===== config.mk =====
export PLATFORM = ihp-sg13g2
export DESIGN_NAME = exec_ctl_flat
export DESIGN_NICKNAME = d
export VERILOG_FILES = /design/src/rtl/exec_ctl_if.sv /design/src/rtl/exec_ctl.sv /design/src/flat_wrapper.sv
export SDC_FILE = /design/constraint.sdc
export NUM_CORES = 1
export LEC_CHECK = 0
export BUFFER_PORTS_ARGS = -buffer_cell sg13g2_buf_2
export CORE_MARGIN = 20
export CORE_UTILIZATION = 50
export CTS_CLUSTER_DIAMETER = 200
export DETAILED_ROUTE_END_ITERATION = 12
export PLACE_DENSITY = 0.78
export SLEW_MARGIN = 20
export SYNTH_ARGS = -nofsm -noshare
export SYNTH_HDL_FRONTEND = slang
export SYNTH_SLANG_ARGS = --single-unit
export TNS_END_PERCENT = 50

===== constraint.sdc =====
create_clock -name clk -period 1.8 [get_ports clk]
set_clock_uncertainty 0.2 [all_clocks]
set_input_delay 0.09 -clock clk [delete_from_list [all_inputs] [get_ports clk]]
set_output_delay 0.09 -clock clk [all_outputs]
set_load 0.05 [all_outputs]

===== src/rtl/exec_ctl_if.sv =====
`default_nettype none
// ============================================================================
//  Module      : exec_ctl_if
//  Description : Host command channel of the run/debug sequencer.
//                Valid/ready handshake carrying an opcode and an operand.
//                  cmd_valid  host -> ctl   command present
//                  cmd_ready  ctl  -> host  command can be accepted
//                  cmd_op     host -> ctl   opcode (NOP..CLR_BP)
//                  cmd_data   host -> ctl   operand, IW bits
//                master : host side      slave : exec_ctl side
//  Revision    : 1.0  initial release
// ============================================================================
interface exec_ctl_if #(
    parameter int IW = 16
) ();
    logic          cmd_valid;
    logic          cmd_ready;
    logic [2:0]    cmd_op;
    logic [IW-1:0] cmd_data;

    modport master (
        output cmd_valid,
        output cmd_op,
        output cmd_data,
        input  cmd_ready
    );

    modport slave (
        input  cmd_valid,
        input  cmd_op,
        input  cmd_data,
        output cmd_ready
    );
endinterface : exec_ctl_if
`default_nettype wire


===== src/rtl/exec_ctl.sv =====
`default_nettype none
// ============================================================================
//  Module      : exec_ctl
//  Description : Run/debug sequencer for the move-machine processor core.
//                Owns the processor clock enable and the instruction-memory
//                write port; a host drives it through the command channel.
//  Ports       : clk, rst       clock, asynchronous active-high reset
//                cmd            command channel (exec_ctl_if.slave)
//                pc             current processor pc (breakpoint compare only)
//                cpu_en         processor clock enable (combinational)
//                imem_we/addr/wdata  registered instruction-memory write port
//                halted         high while in HALTED
//                bp_hit         sticky: last stop was caused by the breakpoint
//                retired        count of cpu_en cycles, wraps modulo 2^CNT_W
//  Revision    : 1.0  initial release
// ============================================================================
module exec_ctl #(
    parameter int BITNESS = 8,
    parameter int IW      = 16,
    parameter int CNT_W   = 16
) (
    input  wire logic               clk,
    input  wire logic               rst,
    exec_ctl_if.slave               cmd,
    input  wire logic [BITNESS-1:0] pc,
    output logic                    cpu_en,
    output logic                    imem_we,
    output logic [BITNESS-1:0]      imem_addr,
    output logic [IW-1:0]           imem_wdata,
    output logic                    halted,
    output logic                    bp_hit,
    output logic [CNT_W-1:0]        retired
);

    // ------------------------------------------------------------------
    // Opcodes and state encoding
    // ------------------------------------------------------------------
    localparam logic [2:0] c_OP_NOP      = 3'd0;
    localparam logic [2:0] c_OP_SET_ADDR = 3'd1;
    localparam logic [2:0] c_OP_WRITE    = 3'd2;
    localparam logic [2:0] c_OP_RUN      = 3'd3;
    localparam logic [2:0] c_OP_HALT     = 3'd4;
    localparam logic [2:0] c_OP_STEP     = 3'd5;
    localparam logic [2:0] c_OP_SET_BP   = 3'd6;
    localparam logic [2:0] c_OP_CLR_BP   = 3'd7;

    localparam logic [1:0] c_ST_HALTED   = 2'd0;
    localparam logic [1:0] c_ST_RUNNING  = 2'd1;
    localparam logic [1:0] c_ST_STEPPING = 2'd2;

    // ------------------------------------------------------------------
    // Registers
    // ------------------------------------------------------------------
    logic [1:0]         r_state;
    logic [1:0]         w_state_nxt;
    logic [BITNESS-1:0] r_load_addr;
    logic               r_bp_en;
    logic [BITNESS-1:0] r_bp_addr;
    logic               r_bp_hit;
    logic               r_skip_bp;
    logic [BITNESS-1:0] r_step_left;
    logic [CNT_W-1:0]   r_retired;
    logic               r_imem_we;
    logic [BITNESS-1:0] r_imem_addr;
    logic [IW-1:0]      r_imem_wdata;

    // ------------------------------------------------------------------
    // Combinational helpers
    // ------------------------------------------------------------------
    logic               w_cmd_ready;
    logic               w_cpu_en;
    logic               w_accept;
    logic               w_bp_match;
    logic [BITNESS-1:0] w_operand;

    assign w_operand = cmd.cmd_data[BITNESS-1:0];
    assign w_accept  = cmd.cmd_valid & w_cmd_ready;

    // skip_bp masks the match for the first RUNNING cycle so that resuming
    // from a breakpoint executes the breakpointed instruction once.
    assign w_bp_match = r_bp_en & (pc == r_bp_addr) & ~r_skip_bp;

    // ------------------------------------------------------------------
    // FSM: state register
    // ------------------------------------------------------------------
    always_ff @(posedge clk or posedge rst) begin
        if (rst) begin
            r_state <= c_ST_HALTED;
        end else begin
            r_state <= w_state_nxt;
        end
    end

    // ------------------------------------------------------------------
    // FSM: next-state logic
    // ------------------------------------------------------------------
    always_comb begin
        w_state_nxt = r_state;
        case (r_state)
            c_ST_HALTED: begin
                if (w_accept && cmd.cmd_op == c_OP_RUN) begin
                    w_state_nxt = c_ST_RUNNING;
                end else if (w_accept && cmd.cmd_op == c_OP_STEP) begin
                    w_state_nxt = c_ST_STEPPING;
                end
            end
            c_ST_RUNNING: begin
                // A breakpoint stop and a host HALT both land in HALTED;
                // bp_hit is resolved in the datapath.
                if (w_bp_match || (w_accept && cmd.cmd_op == c_OP_HALT)) begin
                    w_state_nxt = c_ST_HALTED;
                end
            end
            c_ST_STEPPING: begin
                if (r_step_left == BITNESS'(1)) begin
                    w_state_nxt = c_ST_HALTED;
                end
            end
            default: w_state_nxt = c_ST_HALTED;
        endcase
    end

    // ------------------------------------------------------------------
    // FSM: output logic
    // ------------------------------------------------------------------
    always_comb begin
        w_cpu_en    = 1'b0;
        w_cmd_ready = 1'b1;
        case (r_state)
            c_ST_HALTED: begin
                w_cpu_en    = 1'b0;
                w_cmd_ready = 1'b1;
            end
            c_ST_RUNNING: begin
                w_cpu_en    = ~w_bp_match;
                w_cmd_ready = 1'b1;
            end
            c_ST_STEPPING: begin
                // Breakpoints are ignored while stepping.
                w_cpu_en    = 1'b1;
                w_cmd_ready = 1'b0;
            end
            default: begin
                w_cpu_en    = 1'b0;
                w_cmd_ready = 1'b1;
            end
        endcase
    end

    // ------------------------------------------------------------------
    // Datapath registers
    // ------------------------------------------------------------------
    always_ff @(posedge clk or posedge rst) begin
        if (rst) begin
            r_load_addr  <= '0;
            r_bp_en      <= 1'b0;
            r_bp_addr    <= '0;
            r_bp_hit     <= 1'b0;
            r_skip_bp    <= 1'b0;
            r_step_left  <= '0;
            r_retired    <= '0;
            r_imem_we    <= 1'b0;
            r_imem_addr  <= '0;
            r_imem_wdata <= '0;
        end else begin
            // Write strobe is a single-cycle pulse per accepted WRITE.
            r_imem_we <= 1'b0;

            if (r_state == c_ST_RUNNING) begin
                r_skip_bp <= 1'b0;
            end

            if (r_state == c_ST_STEPPING) begin
                r_step_left <= r_step_left - BITNESS'(1);
            end

            if (w_accept) begin
                case (r_state)
                    c_ST_HALTED: begin
                        case (cmd.cmd_op)
                            c_OP_SET_ADDR: r_load_addr <= w_operand;
                            c_OP_WRITE: begin
                                r_imem_we    <= 1'b1;
                                r_imem_addr  <= r_load_addr;
                                r_imem_wdata <= cmd.cmd_data;
                                r_load_addr  <= r_load_addr + BITNESS'(1);
                            end
                            c_OP_RUN: begin
                                r_bp_hit  <= 1'b0;
                                r_skip_bp <= 1'b1;
                            end
                            c_OP_STEP: begin
                                // A step count of zero still executes one.
                                r_step_left <= (w_operand == '0) ? BITNESS'(1) : w_operand;
                                r_bp_hit    <= 1'b0;
                            end
                            c_OP_SET_BP: begin
                                r_bp_addr <= w_operand;
                                r_bp_en   <= 1'b1;
                            end
                            c_OP_CLR_BP: r_bp_en <= 1'b0;
                            c_OP_HALT, c_OP_NOP: begin
                            end
                            default: begin
                            end
                        endcase
                    end
                    c_ST_RUNNING: begin
                        // Only breakpoint edits act while running; everything
                        // else is consumed, so imem is never written here.
                        if (cmd.cmd_op == c_OP_SET_BP) begin
                            r_bp_addr <= w_operand;
                            r_bp_en   <= 1'b1;
                        end else if (cmd.cmd_op == c_OP_CLR_BP) begin
                            r_bp_en <= 1'b0;
                        end
                    end
                    default: begin
                    end
                endcase
            end

            // Breakpoint stop wins over a simultaneous HALT for bp_hit.
            if (r_state == c_ST_RUNNING && w_bp_match) begin
                r_bp_hit <= 1'b1;
            end

            if (w_cpu_en) begin
                r_retired <= r_retired + CNT_W'(1);
            end
        end
    end

    // ------------------------------------------------------------------
    // Outputs
    // ------------------------------------------------------------------
    assign cmd.cmd_ready = w_cmd_ready;
    assign cpu_en        = w_cpu_en;
    assign halted        = (r_state == c_ST_HALTED);
    assign bp_hit        = r_bp_hit;
    assign retired       = r_retired;
    assign imem_we       = r_imem_we;
    assign imem_addr     = r_imem_addr;
    assign imem_wdata    = r_imem_wdata;

endmodule : exec_ctl
`default_nettype wire


===== src/flat_wrapper.sv =====
// flat-port wrapper written by rule: the top's interface ports become plain ports
module exec_ctl_flat 
#(
    parameter int BITNESS = 8,
    parameter int IW      = 16,
    parameter int CNT_W   = 16
)
  (clk, rst, pc, cpu_en, imem_we, imem_addr, imem_wdata, halted, bp_hit, retired, cmd_cmd_valid, cmd_cmd_op, cmd_cmd_data, cmd_cmd_ready);
  exec_ctl_if #(.IW(IW)) cmd_i ();
  input  wire logic clk;
  input  wire logic rst;
  input  wire logic [BITNESS-1:0] pc;
  output logic cpu_en;
  output logic imem_we;
  output logic [BITNESS-1:0] imem_addr;
  output logic [IW-1:0] imem_wdata;
  output logic halted;
  output logic bp_hit;
  output logic [CNT_W-1:0] retired;
  input wire logic [$bits(cmd_i.cmd_valid)-1:0] cmd_cmd_valid;
  input wire logic [$bits(cmd_i.cmd_op)-1:0] cmd_cmd_op;
  input wire logic [$bits(cmd_i.cmd_data)-1:0] cmd_cmd_data;
  output wire logic [$bits(cmd_i.cmd_ready)-1:0] cmd_cmd_ready;
  assign cmd_i.cmd_valid = cmd_cmd_valid;
  assign cmd_i.cmd_op = cmd_cmd_op;
  assign cmd_i.cmd_data = cmd_cmd_data;
  assign cmd_cmd_ready = cmd_i.cmd_ready;
  exec_ctl #(.BITNESS(BITNESS), .IW(IW), .CNT_W(CNT_W)) u_core (.clk(clk), .rst(rst), .cmd(cmd_i), .pc(pc), .cpu_en(cpu_en), .imem_we(imem_we), .imem_addr(imem_addr), .imem_wdata(imem_wdata), .halted(halted), .bp_hit(bp_hit), .retired(retired));
endmodule

==> results.py, run 1 <==
metrics = {
    "cells_and_area": {
        "diodes": 0,
        "fin_cells": 473,
        "layout.nets": 495,
        "drive_above_1_share_pct": 21.4,
        "final_util_pct": 66.6,
        "fillers": 538,
        "area_growth_pct": 25.2,
    },
    "route": {
        "first_pass_iters": 4,
        "route.detailed.drc": 0,
        "drt_iter0_drc": 194,
        "num_vias": 2863,
        "vias_per_cell": 6.05,
        "antenna_left": 0,
        "wl_per_cell_um": 26.9,
        "finalWirelength_um": 12700,
    },
    "pwr": {
        "p_clk_share_pct": 21.7,
        "power.internal_mw": 3.77,
        "p_leak_nw": 307,
        "power.share.sequential_pct": 57.1,
        "power_switching_mw": 1.35,
        "switching_share_pct": 26.4,
        "p_per_area_nw_per_um2": 650,
        "p_comb_share_pct": 21.2,
        "ir_drop_mv": 5.40,
    },
    "sta": {
        "fmax_mhz": 597,
        "rsz0062_at_grt": "no",
        "fin_tns_setup_ns": 0,
        "fin_crit_sh_pct": 93.0,
        "max_slew_margin_pct": 85.7,
        "drv_fanout": 1,
        "slew_viol_final": 0,
        "setup_viol": 0,
        "finalCriticalPeriod_ns": 1.67,
        "worst_pin_slew_ns": 0.358,
        "hold_viol": 0,
    },
    "run_status": {
        "violations": "fanout limit",
        "status": "complete, but fails checks",
    },
    "global_route": {
        "antenna_found_initial": 0,
        "grt_pass1_vias": 2935,
        "track_usage_pct": 7.64,
        "grt_max_degree": 17,
        "grt.overflow.total": 0,
        "grt_pass1_wl_um": 19900,
    },
    "hold_path": {
        "hold_class": "primary input to flop",
        "whs_endpoint": "u_core.retired[13]$_DFFE_PP0P_",
        "hp-start": "pc[6]",
        "whs_path_depth": 6,
    },
    "job": {
        "maxCapViolations": 0,
    },
    "clock_network": {
        "clk_latency_ns": 0.33,
        "cts_tree": "built",
        "cts_htree_levels": 4,
        "cts.path.max_buffers": 2,
        "clk_pin_slew_ns": 0.03,
        "cts_num_sinks": 70,
        "cts_buffers": 17,
        "clockRootBuffer": "buf_4",
    },
    "synthesis": {
        "synthFlopType": "dfrbpq_1",
        "syn_inst": 332,
        "synth_area_leaders": "dfrbpq_1 54%, mux2_1 9.2%, nand3_1 3.9%",
        "synth-seq-cells": 70,
        "synth_area_leader_cell": "dfrbpq_1",
        "yosysWarnings": 1,
        "synth_top_cell_area_share_pct": 54.5,
        "synth_most_common_cell": "dfrbpq_1",
        "seq_area_frac_synth_pct": 54.5,
        "synth_cell_types": 32,
        "syn_avg_cell_area_sq_um": 19.0,
        "synth_area_sq_um": 6290,
        "synth_nets": 362,
        "synth_common_cells": "70 x dfrbpq_1, 32 x mux2_1, 29 x nand2_1",
    },
    "setup_path": {
        "r2r_cells": 8,
        "start_kind": "flop",
        "crit_arrival_ns": 1.38,
        "critPathRequiredTime_ns": 1.51,
        "reg2reg_setup_slack_ns": 0.14,
        "worstPathMaxFanout": 8,
        "r2r-end": "u_core.r_state[0]$_DFFE_PP0P_",
        "critPathCaptureType": "output pin",
        "crit_type": "flop to output pin",
        "worstReg2RegStart": "u_core.r_bp_addr[0]$_DFFE_PP0P_",
    },
    "die": {
        "die_h_um": 152,
        "start_util_pct": 53.2,
        "ios": 75,
        "core_sq_um": 11800,
        "rows": 28,
        "taps": 0,
        "die-area_sq_um": 23200,
        "die_x_um": 152,
    },
    "placement": {
        "gp_congestion": 0.544,
        "io_buffers": 74,
        "dp.cells": 420,
        "dp_hpwl_um": 9380,
    },
}
==> worst max path at each step <==
stage	start	to	slack, ns	depth (start not counted)
after floorplan	rst	u_core.bp_hit$_DFFE_PP0P_	0.08	1
after global placement	u_core.retired[0]$_DFFE_PP0P_	u_core.retired[15]$_DFFE_PP0P_	0.27	5
after detailed placement	u_core.retired[0]$_DFFE_PP0P_	u_core.retired[15]$_DFFE_PP0P_	0.22	5
after CTS	u_core.r_bp_addr[0]$_DFFE_PP0P_	cpu_en	0.03	5
after global routing	u_core.r_state[0]$_DFFE_PP0P_	cpu_en	0.01	4
final	u_core.r_state[0]$_DFFE_PP0P_	cpu_en	0.13	4
==> layout by cell type (no fill, tap or decap), drive strengths merged, types with 19 or more instances in the layout <==
master	instances
buf	122
dfrbpq	70
mux2	32
nand2	30
nand3	27
o21ai	24
dlygate4sd3	24
inv	20
a21oi	19
==> timing repair <==
action,CTS,global route
endpoints found under the hold margin,48,0
setup buffers,0,2
hold buffers,24,0
gates resized for setup,0,0
endpoints found under the setup margin,0,1
==> area by class of cell <==
type	count	area, sq um	share of cell area (%)
Multi-Input combinational cell	237	2650	33.7
Clock inverter	10	54.4	0.691
Sequential cell	70	3430	43.5
Inverter	10	54.4	0.691
Clock buffer	17	392	4.97
Timing Repair Buffer	129	1300	16.4
==> worst max-delay path, stage by stage (launching register included) <==
cell      delay (ns)
dfrbpq_1        0.29
nor2b_1         0.25
buf_1           0.19
a21o_1          0.17
buf_2           0.16
==> registers in the layout (all words and copies together), names as in the netlist <==
signal and count:
u_core.r_skip_bp 1, u_core.r_bp_addr 8, u_core.r_load_addr 8, u_core.r_state 2, u_core.r_bp_en 1, u_core.imem_we 1
u_core.retired 16, u_core.bp_hit 1, u_core.imem_wdata 16, u_core.imem_addr 8, u_core.r_step_left 8
==> per-layer routing <==
metal | vias up | share of wire (%) | wire [um] | global-route usage (%)
Metal5 | - | 0 | 0 | 0
Metal4 | 0 | 2.5 | 313 | 0
Metal3 | 52 | 40 | 5140 | 10.8
Metal2 | 1314 | 57 | 7290 | 21.0
Metal1 | 1497 | - | - | -
==> cells by family (layout without fill, tap and decap cells) <==
family / count (synthesis) / count (layout) / share of synthesized area [%]
AND/OR/NAND/NOR: 124 / 124 / 18.4
flip-flops: 70 / 70 / 54.5
buffers and inverters: 25 / 166 / 3.34
AO/OA/AOI/OAI: 57 / 57 / 8.99
XOR/XNOR: 24 / 24 / 5.53
multiplexers: 32 / 32 / 9.22
==> power groups by stage <==
stage	logic, mW	registers, mW	clock network, mW
floorplan	0.460	3.19	0
global placement	1.03	2.92	0
detailed placement	1.05	2.95	0
CTS	1.10	2.92	1.12
global route	1.17	2.97	1.19
finish	1.09	2.93	1.11
==> per-stage QoR <==
| step | total power [mW] | hold slack [ns] | area (sq um) | worst slack [ns] |
|---|---|---|---|---|
| CTS | 5.14 | 0.0403 | 7860 | 0.0253 |
| finish | 5.12 | 0.0584 | 7880 | 0.126 |
| detailed placement | 4.00 | 0.0721 | 7020 | 0.218 |
| global placement | 3.94 | 0.0775 | 7020 | 0.268 |
| floorplan | 3.65 | -0.0282 | 6290 | 0.0811 |
| global route | 5.34 | 0.0784 | 7880 | 0.0125 |
Note: power is estimated with default switching activity, not from simulation.
==> inputs of run 2 (changes only) <==
--- a/config.mk
+++ b/config.mk
@@ -5,12 +5,13 @@
 export SDC_FILE = /design/constraint.sdc
 export NUM_CORES = 1
 export LEC_CHECK = 0
+export ABC_AREA = 1
 export BUFFER_PORTS_ARGS = -buffer_cell sg13g2_buf_2
 export CORE_MARGIN = 20
-export CORE_UTILIZATION = 50
+export CORE_UTILIZATION = 54
 export CTS_CLUSTER_DIAMETER = 200
 export DETAILED_ROUTE_END_ITERATION = 12
-export PLACE_DENSITY = 0.78
+export PLACE_DENSITY = 0.81
 export SLEW_MARGIN = 20
 export SYNTH_ARGS = -nofsm -noshare
 export SYNTH_HDL_FRONTEND = slang
==> constraint.sdc (replaced) <==
create_clock -name clk -period 1.9 [get_ports clk]
set_clock_uncertainty 0.2 [all_clocks]
set_input_delay 0.095 -clock clk [delete_from_list [all_inputs] [get_ports clk]]
set_output_delay 0.095 -clock clk [all_outputs]
set_load 0.05 [all_outputs]
==> results.py, run 2 <==
metrics = {
    "route": {
        "first_pass_iters": 4,
        "antenna_left": 0,
        "vias_per_cell": 5.59,
        "num_vias": 2762,
        "wl_per_cell_um": 23.7,
        "route.detailed.drc": 0,
        "finalWirelength_um": 11700,
        "drt_iter0_drc": 168,
    },
    "synthesis": {
        "synth_area_leader_cell": "dfrbpq_1",
        "yosysWarnings": 1,
        "synth_most_common_cell": "dfrbpq_1",
        "syn_avg_cell_area_sq_um": 16.7,
        "seq_area_frac_synth_pct": 58.7,
        "synth-seq-cells": 70,
        "synth_area_sq_um": 5850,
        "synthFlopType": "dfrbpq_1",
        "synth_top_cell_area_share_pct": 58.7,
        "synth_area_leaders": "dfrbpq_1 59%, a21oi_1 5.9%, nor2_1 5.2%",
        "synth_common_cells": "70 x dfrbpq_1, 55 x inv_1, 42 x nor2_1",
        "synth_cell_types": 26,
        "syn_inst": 350,
        "synth_nets": 380,
    },
    "clock_network": {
        "cts.path.max_buffers": 2,
        "clockRootBuffer": "buf_4",
        "cts_htree_levels": 4,
        "cts_num_sinks": 70,
        "clk_latency_ns": 0.33,
        "cts_tree": "built",
        "cts_buffers": 17,
        "clk_pin_slew_ns": 0.03,
    },
    "hold_path": {
        "whs_path_depth": 7,
        "hp-start": "pc[6]",
        "hold_class": "primary input to flop",
        "whs_endpoint": "u_core.bp_hit$_DFFE_PP0P_",
    },
    "die": {
        "core_sq_um": 10200,
        "rows": 26,
        "start_util_pct": 57.4,
        "die-area_sq_um": 20700,
        "die_h_um": 144,
        "taps": 0,
        "die_x_um": 144,
        "ios": 75,
    },
    "placement": {
        "gp_congestion": 0.565,
        "dp_hpwl_um": 8840,
        "io_buffers": 74,
        "dpl-instance-area_sq_um": 6610,
    },
    "sta": {
        "max_slew_margin_pct": 84.3,
        "setup_viol": 0,
        "worst_pin_slew_ns": 0.393,
        "slew_viol_final": 0,
        "finalCriticalPeriod_ns": 1.80,
        "fin_tns_setup_ns": 0,
        "hold_viol": 0,
        "fin_crit_sh_pct": 94.5,
        "fmax_mhz": 557,
        "drv_fanout": 1,
        "timing.hold.ws_ns": 0.0270,
        "rsz0062_at_grt": "no",
    },
    "cells_and_area": {
        "mostFrequentLayoutCells": "76 x buf_2, 70 x dfrbpq_1, 64 x inv_1",
        "multi_input_area_sq_um": 2050,
        "fillers": 442,
        "layout.nets": 516,
        "final_util_pct": 73.9,
        "diodes": 0,
        "area_growth_pct": 28.7,
        "register_area_sq_um": 3430,
        "final_common_cell": "buf_2",
        "drive_above_1_share_pct": 22.5,
        "stdcell_area_sq_um": 7530,
    },
    "run_status": {
        "violations": "fanout limit",
        "status": "complete, but fails checks",
    },
    "pwr": {
        "ir_drop_mv": 6.71,
        "p_total_mw": 5.65,
        "p_per_area_nw_per_um2": 751,
        "p_leak_nw": 223,
    },
    "global_route": {
        "antenna_found_initial": 0,
        "grt_pass1_vias": 2852,
        "grt.overflow.total": 0,
        "grt_pass1_wl_um": 18300,
        "grt_max_degree": 17,
        "grt.busiest_layer": "Metal2",
        "track_usage_pct": 7.83,
        "grt_util_metal4_pct": 0,
        "grt_util_metal2_pct": 19.7,
        "grtUsagemetal3_pct": 12.5,
    },
    "setup_path": {
        "r2r-end": "u_core.r_step_left[0]$_DFF_PP0_",
        "critPathCaptureType": "flop",
        "crit_type": "flop to flop",
        "r2r_cells": 8,
        "critPathRequiredTime_ns": 1.91,
        "reg2reg_setup_slack_ns": 0.10,
        "start_kind": "flop",
        "worstPathMaxFanout": 5,
        "worstReg2RegStart": "u_core.r_state[1]$_DFFE_PP0P_",
        "crit_arrival_ns": 1.81,
    },
    "job": {
        "maxCapViolations": 0,
    },
}
[run 2: cell count changes after synthesis, sizes merged, moves of 6 or more]
| cell | previous run | this run |
|---|---|---|
| nand2 | 30 | 41 |
| o21ai | 24 | 17 |
| mux2 | 32 | 8 |
| xor2 | 11 | 2 |
| nand3 | 27 | 7 |
| a21o | 10 | 0 |
| nor2 | 13 | 48 |
| a21oi | 19 | 39 |
| a22oi | 4 | 10 |
| buf | 15 | 8 |
| inv | 10 | 57 |
[run 2: cell type report]
| class | count | area share, % |
|---|---|---|
| multi-input cells | 215 | 27.3 |
| inverters | 57 | 4.19 |
| clock buffers | 17 | 5.21 |
| repair buffers | 125 | 17.0 |
| clock inverters | 10 | 0.723 |
| flip-flops and latches | 70 | 45.6 |
[run 2: critical path, stage by stage (launching register included)]
cell,delay [ns]
dfrbpq_1,0.21
nand2_2,0.09
inv_2,0.06
nor4_2,0.12
nand4_1,0.10
dlygate4sd3_1,0.40
a21oi_1,0.07
a21oi_1,0.04
dlygate4sd3_1,0.39
[run 2: metrics by stage]
stage / std cells / setup slack, ns
4_1_cts: 490 / 0.00699
6_report: 494 / 0.104
2_1_floorplan: 350 / 0.176
5_1_grt: 494 / 0.0126
3_3_place_gp: 437 / 0.375
3_5_place_dp: 437 / 0.316
[run 2: where the power goes]
part           total [mW]  switching (mW)  internal (mW)
logic                1.63            1.08          0.555
clock network        1.05           0.403          0.649
registers            2.97           0.228           2.74
[run 2: logic make-up after synthesis]
| kind of cell | Yosys count | synth area share, % |
|---|---|---|
| compound gates | 66 | 10.6 |
| flops | 70 | 58.7 |
| mux | 8 | 2.48 |
| simple gates | 126 | 18.1 |
| buf+inv | 65 | 6.39 |
| xor+xnor | 15 | 3.72 |
[run 2: repair_timing]
item,in CTS,in global routing
endpoints found under the hold margin,49,0
gates resized for setup,0,2
setup endpoints to repair,0,2
hold buffers,26,0
setup buffers,0,4
[run 2: routing by layer]
metal | vias up | share of wire, % | routed length (um)
Metal5 | - | 0.10 | 12
Metal4 | 2 | 2.9 | 342
Metal3 | 72 | 45 | 5230
Metal2 | 1220 | 52 | 6140
Metal1 | 1468 | - | -
[run 2: how the worst max path moves through the flow]
stage               slack (ns)  depth (start not counted)                           endpoint                           from
floorplan                 0.18                          1          u_core.bp_hit$_DFFE_PP0P_                            rst
global placement          0.37                          7   u_core.imem_wdata[8]$_DFFE_PP0P_                  cmd_cmd_op[1]
detailed placement        0.32                          7  u_core.imem_wdata[14]$_DFFE_PP0P_                  cmd_cmd_op[1]
CTS                      0.007                          9    u_core.r_step_left[0]$_DFF_PP0_  u_core.r_state[0]$_DFFE_PP0P_
global route              0.01                          9    u_core.r_step_left[0]$_DFF_PP0_  u_core.r_state[0]$_DFFE_PP0P_
finish                    0.10                          8    u_core.r_step_left[0]$_DFF_PP0_  u_core.r_state[1]$_DFFE_PP0P_
==> inputs of run 3 (changes only) <==
--- a/config.mk
+++ b/config.mk
@@ -12,6 +12,7 @@
 export CTS_CLUSTER_DIAMETER = 200
 export DETAILED_ROUTE_END_ITERATION = 12
 export PLACE_DENSITY = 0.81
+export REMOVE_ABC_BUFFERS = 1
 export SLEW_MARGIN = 20
 export SYNTH_ARGS = -nofsm -noshare
 export SYNTH_HDL_FRONTEND = slang
==> results.py, run 3 (synthesized netlist as in run 2, its figures left out) <==
metrics = {
    "placement": {
        "io_buffers": 74,
        "gp_congestion": 0.531,
        "dp.cells": 441,
        "dp_hpwl_um": 8680,
    },
    "setup_path": {
        "crit_buf_inv": 2,
        "crit_path_top_delay_cell": "dfrbpq_1",
        "start_kind": "flop",
        "worstPathMaxFanout": 8,
        "crit_type": "flop to output pin",
        "max_stage_delay_ns": 0.20,
        "crit_family": "simple AND/OR/NAND/NOR gates",
        "crit_arrival_ns": 1.41,
        "critPathRequiredTime_ns": 1.60,
        "critPathCaptureType": "output pin",
        "critPathMostFrequentCell": "nor2_1",
        "worstPathCellList": "nor2_1 > a21oi_1 > nand2_1 > nor2_1 > nand3_1 > a21oi_2 > inv_2 > buf_2",
    },
    "route": {
        "wl_per_cell_um": 23.2,
        "finalWirelength_um": 11600,
        "route.detailed.drc": 0,
        "num_vias": 2749,
        "antenna_left": 0,
        "vias_per_cell": 5.50,
        "first_pass_iters": 4,
        "drt_iter0_drc": 177,
    },
    "die": {
        "die-area_sq_um": 20700,
        "die_h_um": 144,
        "rows": 26,
        "core_sq_um": 10200,
        "start_util_pct": 57.4,
        "die_x_um": 144,
        "taps": 0,
        "ios": 75,
    },
    "pwr": {
        "p_per_area_nw_per_um2": 743,
        "ir_drop_mv": 6.42,
        "p_leak_nw": 222,
    },
    "clock_network": {
        "cts_tree": "built",
        "cts_num_sinks": 70,
        "cts_buffers": 17,
        "clk_latency_ns": 0.33,
        "clockRootBuffer": "buf_4",
        "clk_pin_slew_ns": 0.03,
        "cts.path.max_buffers": 2,
        "cts_htree_levels": 4,
    },
    "sta": {
        "fmax_mhz": 586,
        "finalCriticalPeriod_ns": 1.71,
        "worst_pin_slew_ns": 0.391,
        "max_slew_margin_pct": 84.4,
        "slew_viol_final": 0,
        "fin_tns_setup_ns": 0,
        "rsz0062_at_grt": "no",
        "setup_viol": 0,
        "hold_viol": 0,
        "fin_crit_sh_pct": 89.8,
        "drv_fanout": 1,
    },
    "cells_and_area": {
        "multi_input_area_sq_um": 2040,
        "drive_above_1_share_pct": 21.4,
        "final_common_cell": "buf_2",
        "register_area_sq_um": 3430,
        "fin_cells": 500,
        "area_growth_pct": 29.4,
        "layout.nets": 522,
        "mostFrequentLayoutCells": "74 x buf_2, 70 x dfrbpq_1, 65 x inv_1",
        "diodes": 0,
        "fillers": 441,
    },
    "hold_path": {
        "hold_class": "primary input to flop",
    },
    "global_route": {
        "grt_pass1_wl_um": 18300,
        "track_usage_pct": 7.87,
        "antenna_found_initial": 0,
        "grt_pass1_vias": 2820,
        "grt.overflow.total": 0,
        "grt_max_degree": 17,
    },
    "run_status": {
        "violations": "fanout limit",
        "status": "complete, but fails checks",
    },
    "job": {
        "maxCapViolations": 0,
    },
}
run 3: what timing repair did:
| item | CTS | global route |
|---|---|---|
| hold endpoints to repair | 45 | 0 |
| endpoints found under the setup margin | 0 | 1 |
| hold buffers | 27 | 0 |
| setup buffers | 0 | 5 |
| gates resized for setup | 0 | 0 |
run 3: where the power goes:
part / internal [mW] / switching [mW] / total [mW]
combinational: 0.535 / 1.07 / 1.60
clock: 0.650 / 0.402 / 1.05
sequential: 2.74 / 0.222 / 2.96
total: 3.92 / 1.69 / 5.62
run 3: cell type report:
type,instances,area share (%)
flip-flops and latches,70,45.3
multi-input cells,215,27.0
repair buffers,131,17.6
clock buffers,17,5.18
inverters,57,4.15
clock inverters,10,0.720
run 3: through the flow:
step	worst slack (ns)	power, mW	area [sq um]	hold WS [ns]	utilization (%)
finish	0.194	5.62	7560	0.0735	74.2
global route	0.0360	5.86	7560	0.0832	74.2
CTS	0.0830	5.63	7530	0.0133	73.9
detailed placement	0.284	4.53	6640	0.0851	65.2
global placement	0.326	4.47	6640	0.0812	65.2
floorplan	0.0543	4.03	5790	0.00311	-
run 3: tightest hold or removal path, stage by stage:
cell,delay (ns)
buf_2,0.07
nor2_1,0.07
nor3_1,0.05
nand3_1,0.09
nand2_1,0.08
o21ai_1,0.11
run 3: routing by layer:
layer | global-route usage [%] | vias up | wire length (um)
Metal4 | 0 | 0 | 232
Metal2 | 20.9 | 1207 | 6550
Metal1 | - | 1483 | -
Metal5 | 0 | - | 0
Metal3 | 11.8 | 59 | 4830
run 3: worst paths after layout:
| kind | from | to | slack [ns] | depth (start not counted) |
|---|---|---|---|---|
| worst max-delay path | u_core.r_bp_addr[0]$_DFFE_PP0P_ | cpu_en | 0.19 | 8 |
| worst min-delay path | pc[1] | u_core.r_state[0]$_DFFE_PP0P_ | 0.07 | 6 |
| worst max register to register | u_core.r_state[1]$_DFFE_PP0P_ | u_core.imem_wdata[7]$_DFFE_PP0P_ | 0.32 | 9 |
| worst min register to register | u_core.r_bp_addr[7]$_DFFE_PP0P_ | u_core.r_bp_addr[7]$_DFFE_PP0P_ | 0.10 | 2 |
| max in group asynchronous | rst | u_core.imem_wdata[13]$_DFFE_PP0P_ | 0.78 | 5 |
| min in group asynchronous | rst | u_core.bp_hit$_DFFE_PP0P_ | 0.22 | 3 |
